### src/rtl/mem_arb_pkg.sv
// mem_arb_pkg: state and grant encodings shared by the memory arbiter and its grant picker.
package mem_arb_pkg;

    typedef enum logic [1:0] {
        IDLE = 2'd0,
        INST = 2'd1,
        DATA = 2'd2
    } state_t;

    typedef logic [1:0] grant_t;

    localparam grant_t GNT_NONE = 2'd0;
    localparam grant_t GNT_INST = 2'd1;
    localparam grant_t GNT_DATA = 2'd2;

    function automatic state_t grant_state(input grant_t g);
        return (g == GNT_INST) ? INST : (g == GNT_DATA) ? DATA : IDLE;
    endfunction

endpackage

### src/rtl/mem_arbiter_arb_pick.sv
// arb_pick: combinational grant choice between the fetch and data ports.
// MEM_ARB_ROUND_ROBIN_EN: ties go to the port not granted last; otherwise data always wins ties.
module arb_pick
    import mem_arb_pkg::*;
(
    input  logic   inst_elig,
    input  logic   data_elig,
`ifdef MEM_ARB_ROUND_ROBIN_EN
    input  grant_t last_grant,
`endif
    output grant_t grant
);

    logic tie_to_inst;

`ifdef MEM_ARB_ROUND_ROBIN_EN
    assign tie_to_inst = (last_grant == GNT_DATA);
`else
    assign tie_to_inst = 1'b0;
`endif

    always_comb begin
        grant = (inst_elig && data_elig) ? (tie_to_inst ? GNT_INST : GNT_DATA) :
                data_elig                ? GNT_DATA :
                inst_elig                ? GNT_INST : GNT_NONE;
    end

endmodule

### src/rtl/mem_arbiter.sv
// mem_arbiter: shares one memory port between instruction fetch and data access, one transaction at a time.
// MEM_ARB_ROUND_ROBIN_EN selects round-robin tie breaking; the default build gives data fixed priority.
module mem_arbiter
    import mem_arb_pkg::*;
#(
    parameter int WORD_BITWIDTH = 32
) (
    input  logic                     clk,
    input  logic                     rst,
    input  logic                     inst_ce_i,
    input  logic [WORD_BITWIDTH-1:0] inst_addr_i,
    output logic [WORD_BITWIDTH-1:0] inst_data_o,
    output logic                     inst_valid_o,
    output logic                     inst_stall_o,
    input  logic                     data_ce_i,
    input  logic                     data_we_i,
    input  logic [WORD_BITWIDTH-1:0] data_addr_i,
    input  logic [WORD_BITWIDTH-1:0] data_wdata_i,
    output logic [WORD_BITWIDTH-1:0] data_rdata_o,
    output logic                     data_valid_o,
    output logic                     data_stall_o,
    output logic                     mem_req_o,
    output logic                     mem_we_o,
    output logic [WORD_BITWIDTH-1:0] mem_addr_o,
    output logic [WORD_BITWIDTH-1:0] mem_wdata_o,
    input  logic [WORD_BITWIDTH-1:0] mem_rdata_i,
    input  logic                     mem_ack_i
);

    state_t state, state_next;
    grant_t grant;
    logic   inst_elig, data_elig, granting, inst_done, data_done;

    // A port completing this cycle still shows the consumed request on ce_i.
    assign inst_elig = inst_ce_i && !inst_valid_o;
    assign data_elig = data_ce_i && !data_valid_o;
    assign inst_stall_o = inst_ce_i && !inst_valid_o;
    assign data_stall_o = data_ce_i && !data_valid_o;

    assign granting  = (state == IDLE) && (grant != GNT_NONE);
    assign inst_done = (state == INST) && mem_ack_i;
    assign data_done = (state == DATA) && mem_ack_i;

`ifdef MEM_ARB_ROUND_ROBIN_EN
    grant_t last_grant;

    always_ff @(posedge clk) begin
        if (rst)
            last_grant <= GNT_INST;
        else if (granting)
            last_grant <= grant;
    end

    arb_pick u_pick (
        .inst_elig  (inst_elig),
        .data_elig  (data_elig),
        .last_grant (last_grant),
        .grant      (grant)
    );
`else
    arb_pick u_pick (
        .inst_elig (inst_elig),
        .data_elig (data_elig),
        .grant     (grant)
    );
`endif

    always_ff @(posedge clk) begin
        state <= rst ? IDLE : state_next;
    end

    always_comb begin
        state_next = (state == IDLE) ? grant_state(grant) : (mem_ack_i ? IDLE : state);
    end

    always_ff @(posedge clk) begin
        if (rst) begin
            mem_req_o    <= 1'b0;
            mem_we_o     <= 1'b0;
            mem_addr_o   <= '0;
            mem_wdata_o  <= '0;
            inst_data_o  <= '0;
            data_rdata_o <= '0;
            inst_valid_o <= 1'b0;
            data_valid_o <= 1'b0;
        end else begin
            inst_valid_o <= inst_done;
            data_valid_o <= data_done;
            if (granting) begin
                mem_req_o   <= 1'b1;
                mem_addr_o  <= (grant == GNT_DATA) ? data_addr_i : inst_addr_i;
                mem_we_o    <= (grant == GNT_DATA) && data_we_i;
                mem_wdata_o <= (grant == GNT_DATA) ? data_wdata_i : '0;
            end else if (inst_done || data_done) begin
                mem_req_o <= 1'b0;
            end
            if (inst_done)
                inst_data_o <= mem_rdata_i;
            // mem_we_o still describes the transaction being acknowledged.
            if (data_done && !mem_we_o)
                data_rdata_o <= mem_rdata_i;
        end
    end

endmodule

### config.mk
export PLATFORM = ihp-sg13g2
export DESIGN_NAME = mem_arbiter
export DESIGN_NICKNAME = d
export VERILOG_FILES = /design/src/rtl/mem_arb_pkg.sv /design/src/rtl/mem_arbiter_arb_pick.sv /design/src/rtl/mem_arbiter.sv
export SDC_FILE = /design/constraint.sdc
export NUM_CORES = 1
export LEC_CHECK = 0
export ABC_AREA = 1
export ABC_CLOCK_PERIOD_IN_PS = 1090
export BUFFER_PORTS_ARGS = -buffer_cell sg13g2_buf_2
export CAP_MARGIN = 20
export CORE_MARGIN = 20
export CORE_UTILIZATION = 45
export CTS_CLUSTER_SIZE = 7
export DETAILED_ROUTE_END_ITERATION = 10
export MAX_ROUTING_LAYER = Metal4
export PLACE_DENSITY = 0.74
export SYNTH_ARGS = -nofsm -noshare
export SYNTH_HDL_FRONTEND = slang
export SYNTH_SLANG_ARGS = --single-unit
### constraint.sdc
create_clock -name clk -period 1.09 [get_ports clk]
set_input_delay 0.0545 -clock clk [delete_from_list [all_inputs] [get_ports clk]]
set_output_delay 0.0545 -clock clk [all_outputs]
set_load 0.03 [all_outputs]
== Word-level counts from Yosys, hierarchy flattened ==
Cells that the tools add are included.
Cells by class
  equal/unequal tests: 4
  muxes and demuxes: 11
  reduce and logical (&&, ||, !) cells: 16
Operators with widths (count)
  $mux W32: 2
  $mux W2: 6
  $logic_and A1 B1 Y1: 8
  $reduce_bool A2 Y1: 3
  $eq A2 B1 Y1 const B: 2
  $eq A2 B2 Y1 const B: 2
  $logic_not A1 Y1: 3
  $mux W1: 3
  $logic_not A2 Y1: 1
  $logic_or A1 B1 Y1: 1
Word-level totals
  register bits after elaboration: 134
  output and inout bits: 134

== Logic depth before layout (Yosys ltp) ==
Gate-level depths: netlist of the first run.
  depth in word-level cells: 9
  gate-level depth with buffers: 8
  gate-level depth less buffers: 6

== Modules after synthesis ==
From an unflattened synthesis of the first run, not the netlist that was laid out.
Second synthesis, totals
  cells, all modules: 706
  area, all modules: 11715.6 µm²
By module, submodules not included
  mem_arbiter: instances 1, cells each 703, area each 11690.2 µm², sequential area each 6564.5 µm²
  arb_pick: instances 1, cells each 3, area each 25.4 µm², sequential area each 0.0 µm²

== Least setup slack after synthesis of the first run ==
No wires, ideal clock.
  path type: reg2reg
  start point: register data_valid_o
  end point: register mem_addr_o[25]
  setup time: 0.120 ns
  data arrival time: 0.859 ns
  setup slack: 0.110 ns
  cell stages (with the launch flop): 8
  buffers on the path: 2
  period minus slack after synthesis: 0.980 ns
  path through: dfrbpq_1 > nor2_2 > nand2_2 > buf_4 > buf_4 > nand3_1 > nand2_1 > nor2_1
On the way
  longest elaborated chain between the ends: 6
  elaborated cells between the ends (all ways): 9
  those cells by class: 1 x eq/ne; 3 x mux; 5 x reduce/logical
RTL lines
  from (decl): RTL line mem_arbiter.sv:20  | output logic data_valid_o,
  from (signal assigned): RTL line mem_arbiter.sv:88  | data_valid_o <= data_done;
  $logic_not A1 Y1 *
  $logic_and A1 B1 Y1 *
  named net data_stall_o: RTL line mem_arbiter.sv:21  | output logic data_stall_o,
  $mux W2 or $logic_and A1 B1 Y1 (tied branches): RTL line mem_arbiter_arb_pick.sv:24, mem_arbiter_arb_pick.sv:23
  $mux W2 *: RTL line mem_arbiter_arb_pick.sv:23  | grant = (inst_elig && data_elig) ? (tie_to_inst ? GNT_INST : GNT_DATA) :
  $eq A2 B2 Y1 or $reduce_bool A2 Y1 (tied branches): RTL line mem_arbiter.sv:91, mem_arbiter.sv:40
  $mux W32 or $logic_and A1 B1 Y1 (tied branches): RTL line mem_arbiter.sv:91, mem_arbiter.sv:40
  to (signal assigned): RTL line mem_arbiter.sv:91  | mem_addr_o <= (grant == GNT_DATA) ? data_addr_i : inst_addr_i;
  to (decl): RTL line mem_arbiter.sv:24  | output logic [WORD_BITWIDTH-1:0] mem_addr_o,
The timed path passes the listed nets; every way through them passes the cells marked *.
A chain may end at the register's enable or synchronous reset.

== Worst setup path after layout of the first run ==
  start point: register state[0]
  end point: register mem_wdata_o[21]
On the way
  longest elaborated chain between the ends: 2
RTL lines
  from (decl): RTL line mem_arbiter.sv:30  | state_t state, state_next;
  from (signal assigned): RTL line mem_arbiter.sv:69  | state <= rst ? IDLE : state_next;
  $logic_not A2 Y1: RTL line mem_arbiter.sv:40  | assign granting = (state == IDLE) && (grant != GNT_NONE);
  $logic_and A1 B1 Y1: RTL line mem_arbiter.sv:40
  to (signal assigned): RTL line mem_arbiter.sv:93  | mem_wdata_o <= (grant == GNT_DATA) ? data_wdata_i : '0;
  to (decl): RTL line mem_arbiter.sv:25  | output logic [WORD_BITWIDTH-1:0] mem_wdata_o,
Every way passes these cells.

==> impl_metrics.tcl, run 1 <==
set metrics [dict create \
    grt_pass1_wl_um 54200 \
    synthCells 837 \
    fin_util_pct 74.6 \
    via_count 7579 \
    worst-setup-path-type "reg2reg" \
    final_cell_mix "294 x buf_2, 141 x inv_1, 134 x dfrbpq_1, 134 x tiehi, 131 x nand2_1" \
    final_nets 1586 \
    root_buffer "buf_8" \
    cts_inserted_buffers 49 \
    antenna_found_initial 0 \
    final_cells 1456 \
    start_util_pct 46.6 \
    rsz0062_at_grt "false" \
    netlist-cell-type-count 16 \
    row_count 42 \
    final_common_cell "buf_2" \
    p_per_area_mw_per_mm2 796 \
    fin_crit_sh_pct 94.5 \
    crit_top_cell "buf_1" \
    clock-sinks 134 \
    finClkSkew_ns 0.0104 \
    wl_per_cell_um 25.5 \
    drt-total-wl_um 37100 \
    drv_slew 0 \
    maxCapViolCount 0 \
    worst_slack_ns 0.0597 \
    clk_latency_ns 0.37 \
    ys_ff_latch 134 \
    p_leak_nw 588 \
    hold_path.class "in2reg" \
    fin_crit_ns 1.03 \
    grt_max_degree 17 \
    critical_path.top_delay_family "buffers and inverters" \
    cp_num_buf_inv 2 \
    yosysWarnings 1 \
    hold_viol 0 \
    outcome "finished with violations" \
    hold_start "data_ce_i" \
    grt_pass1_vias 7521 \
    setup_viol 0 \
    vias_per_cell 5.21 \
    syn_area_mm2 0.0121 \
    syn2layout_area_growth_pct 60.2 \
    tns_ns 0 \
    cts_setup_buffers 0 \
    ys_seq_area_share_pct 54.2 \
    die_width_um 204 \
    cp_max_fo 7 \
    clk_path_buf_depth 3 \
    regToRegStartpoint "state[0]" \
    firstDrtPassIters 5 \
    dieArea_mm2 0.0416 \
    arrival_ns 1.26 \
    fin_area_mm2 0.0194 \
    overflow 0 \
    startpoint_type "flip-flop" \
    cpPeakStageDelay_ns 0.21 \
    tap_cells 0 \
    max_slew_margin_pct 92.7 \
    clk_pin_slew_ns 0.03 \
    drc 0 \
    failed_checks "fanout limit" \
    post-place-ws_ns 0.0365 \
    tightestPinTransition_ns 0.184 \
    dpl-instance-area_mm2 0.0158 \
    peakVddDrop_mv 13.6 \
    clock.fmax_ghz 0.971 \
    ios 268 \
    drt_iter0_drc 463 \
    setup.worst_path.start "state[0]" \
    dp_cells 1276 \
    antenna_cells 0 \
    cts_tree "done" \
    cts_max_level 5 \
    die_h_um 204 \
    grt_use_total_pct 16.0 \
    drv_fanout 1 \
    crit_chain "nor2_2 -> nand2_2 -> buf_1 -> buf_1 -> nand3_1 -> a21oi_1" \
    gp_congestion 0.773 \
    cpMaxStageDelayCell "dfrbpq_1" \
    ant_nets 0 \
    synth.avg_cell_area_um2 14.5 \
    core_mm2 0.0260 \
    dp_hpwl_um 24600 \
    required_ns 1.32 \
    io_buffers 267 \
    drive_gt1_share_pct 25.0 \
    end_kind "flip-flop" \
]
[path summary, 6_finish.rpt]
check | endpoint | slack (ns) | cells past startpoint
worst min register to register | inst_data_o[9] | 0.29 | 2
worst min-delay path | state[0] | 0.009 | 4
worst max register to register | mem_wdata_o[21] | 0.06 | 6
worst max-delay path | mem_wdata_o[21] | 0.06 | 6
[cell type report]
| class | instances | area (µm²) |
|---|---|---|
| fillers | 1100 | 6600 |
| tie cells | 134 | 973 |
| clock buffers | 49 | 1500 |
| inverters | 138 | 760 |
| repair buffers | 494 | 5410 |
| flip-flops and latches | 134 | 6560 |
| clock inverters | 6 | 32.7 |
| multi-input cells | 501 | 4140 |
[repair_timing]
action,in CTS,in global routing
endpoints found under the setup margin,0,32
hold endpoints to repair,131,0
hold buffers,125,0
resized for setup,0,17
[cell usage after synthesis]
| master | instances | share of area (%) |
|---|---|---|
| nand2_2 | 2 | 0.18 |
| dfrbpq_1 | 134 | 54 |
| buf_1 | 26 | 1.6 |
| o21ai_1 | 65 | 4.9 |
| buf_4 | 4 | 0.48 |
| a21oi_1 | 100 | 7.5 |
| nand2_1 | 132 | 7.9 |
| buf_2 | 27 | 2.0 |
| nand3_1 | 101 | 7.6 |
| buf_8 | 6 | 1.2 |
| nor2_2 | 3 | 0.27 |
| inv_2 | 2 | 0.12 |
| nor2_1 | 98 | 5.9 |
| tiehi | 1 | 0.060 |
| inv_4 | 1 | 0.090 |
| inv_1 | 135 | 6.1 |
[worst min-delay path, stage by stage]
cell and delay, ns:
buf_2 0.07, nand2_2 0.09, nand3_1 0.06, a21oi_1 0.06
[where the power goes]
| part | internal, W | switching (W) |
|---|---|---|
| sequential | 0.00709 | 0.000116 |
| clock | 0.00436 | 0.00181 |
| combinational | 0.000876 | 0.00119 |
[per-stage QoR]
stage / power [W] / hold slack (ns)
6_report: 0.0154 / 0.00941
5_1_grt: 0.0159 / 0.0195
4_1_cts: 0.0154 / 0.00128
3_3_place_gp: 0.00892 / 0.235
2_1_floorplan: 0.00825 / 0.169
3_5_place_dp: 0.00896 / 0.239
[registers in the layout, summed over array words and instances (netlist names)]
name	cells
state	2
mem_wdata_o	32
data_rdata_o	32
inst_data_o	32
inst_valid_o	1
mem_we_o	1
mem_req_o	1
data_valid_o	1
mem_addr_o	32
[kinds of logic (layout without fill, tap and decap cells)]
kind of cell | Yosys count | count (layout) | synth area share, %
AO/OA/AOI/OAI | 165 | 165 | 12.4
AND/OR/NAND/NOR | 336 | 336 | 21.8
other | 1 | 134 | 0.0600
flip-flops | 134 | 134 | 54.2
buffers and inverters | 201 | 687 | 11.5
[routing by layer]
metal	share of wire (%)	wire length, µm	GRT usage, %	vias to the layer above
Metal4	6.6	2450	1.03	0
Metal5	0	0	-	-
Metal3	41	15300	16.8	305
Metal2	52	19300	29.9	3427
Metal1	-	-	-	3847
Power figures use the tool's default switching activity.
==> run 2: changes to the inputs <==
- ABC_AREA: 1 -> 0
- PLACE_DENSITY: 0.74 -> 0.75
==> run 2 against run 1 <==
Against the previous run:
- the flow finishes with violations (fanout limit, setup timing)
- clock-buffer cell count unchanged
- combinational power shrank 8%
- synthesized cell count shrank 25%
- clock skew is 0.0031 ns lower
- first-iteration DRC count rose by 19%
- via count shrank 8.9%
- critical path type unchanged
- critical endpoint is now mem_wdata_o[20]
- largest cell class unchanged
==> impl_metrics.tcl, run 2 <==
set metrics [dict create \
    outcome "finished with violations" \
    failed_checks "fanout limit, setup timing" \
    start_util_pct 46.4 \
    clock-sinks 134 \
    worst-setup-path-type "reg2reg" \
    synth_mux_area_share_pct 5.32 \
    hold_viol 0 \
    overflow 0 \
    maxCapViolCount 0 \
    antenna_cells 0 \
    gp_congestion 0.743 \
    antenna_found_initial 0 \
    dpl-instance-area_mm2 0.0145 \
    ios 268 \
    peakVddDrop_mv 12.4 \
    drt_iter0_drc 549 \
    p_total_w 0.0153 \
    final_cell_mix "282 x buf_2, 162 x nand2_1, 134 x tiehi, 133 x dfrbpq_1, 128 x dlygate4sd3_1" \
    synth_simple_gate_area_share_pct 19.2 \
    arrival_ns 1.44 \
    tap_cells 0 \
    ant_nets 0 \
    yosysWarnings 1 \
    io_buffers 267 \
    dp_cells 1060 \
    synthXorXnorAreaFrac_pct 0.133 \
    cts_tree "done" \
    drv_slew 0 \
    die_h_um 196 \
    synth.avg_cell_area_um2 17.4 \
    synth_top_area_share_pct 60.2 \
    max_slew_margin_pct 89.5 \
    fin_crit_sh_pct 113 \
    synth_ff_type "dfrbpq_1" \
    ys_ff_latch 134 \
    p_per_area_mw_per_mm2 828 \
    setup_viol 61 \
    synth_area_leaders "dfrbpq_1 60%, nand2_1 11%, a21oi_1 5.5%, mux2_1 5.3%, nor2_1 4.5%" \
    clk_pin_slew_ns 0.03 \
    startpoint_type "flip-flop" \
    clock.fmax_ghz 0.812 \
    wl_per_cell_um 30.5 \
    cp_max_fo 8 \
    grt_pass1_vias 6844 \
    clk_path_buf_depth 3 \
    hold_path.class "in2reg" \
    synthCells 626 \
    drv_fanout 1 \
    worst_slack_ns -0.142 \
    die_width_um 196 \
    synth_comb_area_leader "simple AND/OR/NAND/NOR gates" \
    rsz0062_at_grt "true" \
    yosysTopAreaCell "dfrbpq_1" \
    drt-total-wl_um 38600 \
    yosysMostFrequentCell "nand2_1" \
    grt_pass1_wl_um 53000 \
    row_count 40 \
    final_common_cell "buf_2" \
    syn2layout_area_growth_pct 69.8 \
    ys_seq_area_share_pct 60.2 \
    clk_latency_ns 0.37 \
    via_count 6905 \
    core_mm2 0.0235 \
    cts_max_level 5 \
    p_leak_nw 507 \
    finClkSkew_ns 0.00726 \
    dieArea_mm2 0.0383 \
    cts_inserted_buffers 49 \
    vias_per_cell 5.46 \
    final_cells 1264 \
    root_buffer "buf_8" \
    drive_gt1_share_pct 29.1 \
    firstDrtPassIters 5 \
    final_nets 1394 \
    netlist-cell-type-count 24 \
    fin_area_mm2 0.0185 \
    synth-compound-area-share_pct 8.63 \
    dp_hpwl_um 22500 \
    drc 0 \
    syn_area_mm2 0.0109 \
    synthTopCellsByCount "163 x nand2_1, 134 x dfrbpq_1, 67 x nor2_1" \
    end_kind "flip-flop" \
    required_ns 1.30 \
    tightestPinTransition_ns 0.263 \
    fin_crit_ns 1.23 \
    grt_use_total_pct 17.1 \
    fillers 843 \
    grt_max_degree 17 \
]
## run 2: cell types whose count changed in the layout (fill, tap and decap cells not counted), sizes merged, moves of 30 or more
cell,previous run,this run
nand3,101,1
mux2,0,32
o21ai,65,35
nor3,0,36
inv,144,43
a21oi,100,67
nor2,101,67
## run 2: power breakdown
group | switching (W) | internal [W]
combinational | 0.00104 | 0.000873
sequential | 0.000121 | 0.00704
clock | 0.00190 | 0.00436
## run 2: cell families (layout without fill, tap and decap cells)
| kind of cell | count (synthesis) | in the layout |
|---|---|---|
| AND/OR/NAND/NOR | 273 | 273 |
| flip-flops | 134 | 134 |
| AO/OA/AOI/OAI | 103 | 103 |
| buffers and inverters | 82 | 587 |
| multiplexers | 32 | 32 |
| other | 1 | 134 |
| XOR/XNOR | 1 | 1 |
## run 2: worst max-delay path, stage by stage, from the launching register on
cell      delay [ns]
dfrbpq_1        0.19
nand2b_1        0.12
inv_2           0.06
o21ai_1         0.16
buf_1           0.13
nand2b_2        0.06
buf_8           0.10
buf_8           0.09
o21ai_1         0.15
## run 2: final cells by class
type                            count  area [µm²]  area share [%]
Sequential cell                   134        6570            35.4
Timing Repair Buffer              495        5580            30.1
Multi-Input combinational cell    409        3660            19.8
Clock buffer                       49        1500            8.12
Tie cell                          134         973            5.25
Inverter                           37         209            1.13
Clock inverter                      6        32.7           0.176
## run 2: timing repair
action | CTS | global route
hold buffers | 128 | 0
pin swaps | 1 | 6
resized for setup | 9 | 33
setup buffers | 0 | 21
endpoints found under the hold margin | 130 | 0
setup endpoints to repair | 24 | 76
## run 2: final timing paths
| path | slack [ns] | startpoint | to | cells past startpoint |
|---|---|---|---|---|
| max | -0.14 | inst_valid_o | mem_wdata_o[20] | 8 |
| min reg2reg | 0.29 | data_rdata_o[7] | data_rdata_o[7] | 2 |
| max reg2reg | -0.14 | inst_valid_o | mem_wdata_o[20] | 8 |
| min | 0.02 | data_addr_i[11] | mem_addr_o[11] | 4 |
## run 2: routing by layer
layer,up-vias,wire length (µm),track usage [%]
Metal1,3267,-,-
Metal2,3282,20000,31.6
Metal3,356,16000,18.2
Metal4,0,2520,1.07
Metal5,-,0,-
## run 2: metrics by stage
step	setup TNS (ns)	setup WS (ns)	hold slack, ns	util, %
floorplan	0	0.0151	0.150	-
global placement	0	0.0132	0.214	61.7
detailed placement	-0.858	-0.0643	0.217	61.7
CTS	-0.00441	-0.00232	0.000572	77.3
global route	-8.67	-0.214	0.0233	78.8
finish	-3.58	-0.142	0.0235	78.8
==> run 3: changes to the inputs <==
--- a/constraint.sdc
+++ b/constraint.sdc
@@ -3,2 +3,2 @@
 set_output_delay 0.0545 -clock clk [all_outputs]
-set_load 0.03 [all_outputs]
+set_load 0.005 [all_outputs]
==> run 3 against run 2 <==
Against the previous run:
- the flow still finishes with violations (fanout limit, setup timing)
- combinational power shrank 14%
- critical path depth is 1 higher
- via count fell by 3.3%
- design area stayed put
- largest cell class unchanged
- worst hold slack better by 0.021 ns
- critical path type unchanged
- first-iteration DRC count decreased by 8.0%
- highest routed layer unchanged
- clock-buffer cell count is the same
- largest power group unchanged
- sequential power about the same
- critical endpoint is now mem_addr_o[5]
- cell count decreased by 0.40%
==> impl_metrics.tcl, run 3 (synthesis gave the netlist of run 2 again) <==
set metrics [dict create \
    ant_nets 0 \
    antenna_cells 0 \
    pwr-share-seq_pct 47.8 \
    cp_max_fo 6 \
    fin_crit_sh_pct 101 \
    drv_fanout 1 \
    arrival_ns 1.32 \
    wl_per_cell_um 28.7 \
    clock-sinks 134 \
    crit_chain "nand2b_2 -> inv_2 -> o21ai_1 -> buf_1 -> buf_8 -> buf_1 -> buf_2 -> nor2_1 -> nor3_1" \
    clk_pin_slew_ns 0.03 \
    required_ns 1.32 \
    final_cell_mix "282 x buf_2, 163 x nand2_1, 134 x tiehi, 133 x dfrbpq_1, 127 x dlygate4sd3_1" \
    drt_iter0_drc 505 \
    maxCapViolCount 0 \
    hold_slack_ns 0.0442 \
    cpMaxStageDelayCell "dfrbpq_1" \
    drv_slew 0 \
    dp_hpwl_um 22200 \
    antenna_found_initial 0 \
    die_h_um 196 \
    max_slew_margin_pct 89.7 \
    gp_congestion 0.753 \
    end_kind "flip-flop" \
    cpPeakStageDelay_ns 0.18 \
    rrSetupSlack_ns -0.007 \
    tightestPinTransition_ns 0.259 \
    reg2reg_to "mem_addr_o[5]" \
    clock.fmax_ghz 0.912 \
    p_leak_nw 504 \
    root_buffer "buf_8" \
    p_comb_share_pct 11.0 \
    hold_path.class "in2reg" \
    peakVddDrop_mv 8.67 \
    grt_max_degree 17 \
    regToRegStartpoint "inst_valid_o" \
    worst-setup-path-type "reg2reg" \
    grt_use_total_pct 16.4 \
    clk_latency_ns 0.37 \
    final_common_cell "buf_2" \
    worst_slack_ns -0.00652 \
    startpoint_type "flip-flop" \
    sw_frac_of_total_pct 18.0 \
    clock_power_share_pct 41.3 \
    hold_viol 0 \
    cts_max_level 5 \
    tap_cells 0 \
    fin_area_mm2 0.0185 \
    via_count 6674 \
    drt-total-wl_um 36100 \
    fin_crit_ns 1.10 \
    setup_viol 2 \
    die_width_um 196 \
    cts_inserted_buffers 49 \
    syn2layout_area_growth_pct 69.8 \
    finClkSkew_ns 0.00580 \
    crit_top_cell "buf_1" \
    core_mm2 0.0235 \
    ios 268 \
    failed_checks "fanout limit, setup timing" \
    rsz0062_at_grt "true" \
    io_buffers 267 \
    clk_path_buf_depth 3 \
    grt_pass1_vias 6731 \
    drc 0 \
    drive_gt1_share_pct 29.9 \
    setup.worst_path.start "inst_valid_o" \
    firstDrtPassIters 5 \
    final_nets 1389 \
    reg2reg_depth 9 \
    p_per_area_mw_per_mm2 808 \
    start_util_pct 46.4 \
    grt_pass1_wl_um 51000 \
    endpoint "mem_addr_o[5]" \
    dpl-instance-area_mm2 0.0145 \
    dieArea_mm2 0.0383 \
    fillers 861 \
    power.switching_w 0.00270 \
    cts_tree "done" \
    row_count 40 \
    p_int_w 0.0123 \
    vias_per_cell 5.30 \
    overflow 0 \
    outcome "finished with violations" \
]
run 3: cell types whose count changed in the layout (fill, tap and decap cells not counted), moves of 2 or more:
| cell | before | now |
|---|---|---|
| nor3_1 | 30 | 23 |
| nor3_2 | 6 | 13 |
| buf_1 | 61 | 56 |
| buf_4 | 11 | 14 |
| buf_8 | 45 | 43 |
run 3: stage by stage:
stage	setup WS, ns	cells	power, W	setup TNS (ns)	utilization [%]
floorplan	0.135	759	0.00772	0	-
global placement	0.0175	1060	0.00828	0	61.7
detailed placement	-0.0327	1060	0.00830	-0.122	61.7
CTS	0.00136	1241	0.0147	0	77.1
global route	-0.0846	1259	0.0154	-1.74	78.8
finish	-0.00652	1259	0.0150	-0.0128	78.8
run 3: worst max-delay path, delay by kind of cell (launching register included):
family / cells / cell delay [ns]
AO/OA/AOI/OAI: 1 / 0.13
AND/OR/NAND/NOR: 3 / 0.25
buffers and inverters: 5 / 0.41
flip-flops: 1 / 0.18
run 3: area by class of cell:
type,count,area (µm²),share of cell area [%]
Multi-Input combinational cell,409,3720,20.1
Clock buffer,49,1500,8.12
Inverter,37,209,1.13
Sequential cell,134,6570,35.4
Clock inverter,6,32.7,0.176
Tie cell,134,973,5.25
Timing Repair Buffer,490,5520,29.8
run 3: worst min path at each step:
stage / cells past startpoint / startpoint / end
floorplan: 2 / data_wdata_i[0] / mem_wdata_o[0]
global placement: 3 / data_wdata_i[24] / mem_wdata_o[24]
detailed placement: 3 / data_wdata_i[15] / mem_wdata_o[15]
CTS: 4 / inst_addr_i[6] / mem_addr_o[6]
global route: 4 / inst_addr_i[7] / mem_addr_o[7]
finish: 6 / inst_ce_i / state[0]
run 3: timing repair:
action / in CTS / in global routing
resized for setup: 8 / 42
hold endpoints to repair: 131 / 1
pin swaps: 0 / 6
hold buffers: 126 / 1
setup buffers: 0 / 18
cloned: 0 / 0
setup endpoints to repair: 13 / 77
run 3: routing by layer:
metal | GRT usage [%] | up-vias | wire [µm]
Metal5 | - | - | 0
Metal4 | 1.20 | 0 | 2120
Metal3 | 17.8 | 263 | 15200
Metal2 | 29.8 | 3135 | 18800
Metal1 | - | 3276 | -
run 3: power groups by stage:
stage                     Sequential, W  Combinational (W)  Clock (W)
after floorplan                 0.00717           0.000555          0
after global placement          0.00718            0.00110          0
after detailed placement        0.00719            0.00112          0
after CTS                       0.00714            0.00141    0.00620
after global routing            0.00717            0.00176    0.00646
final                           0.00715            0.00164    0.00618
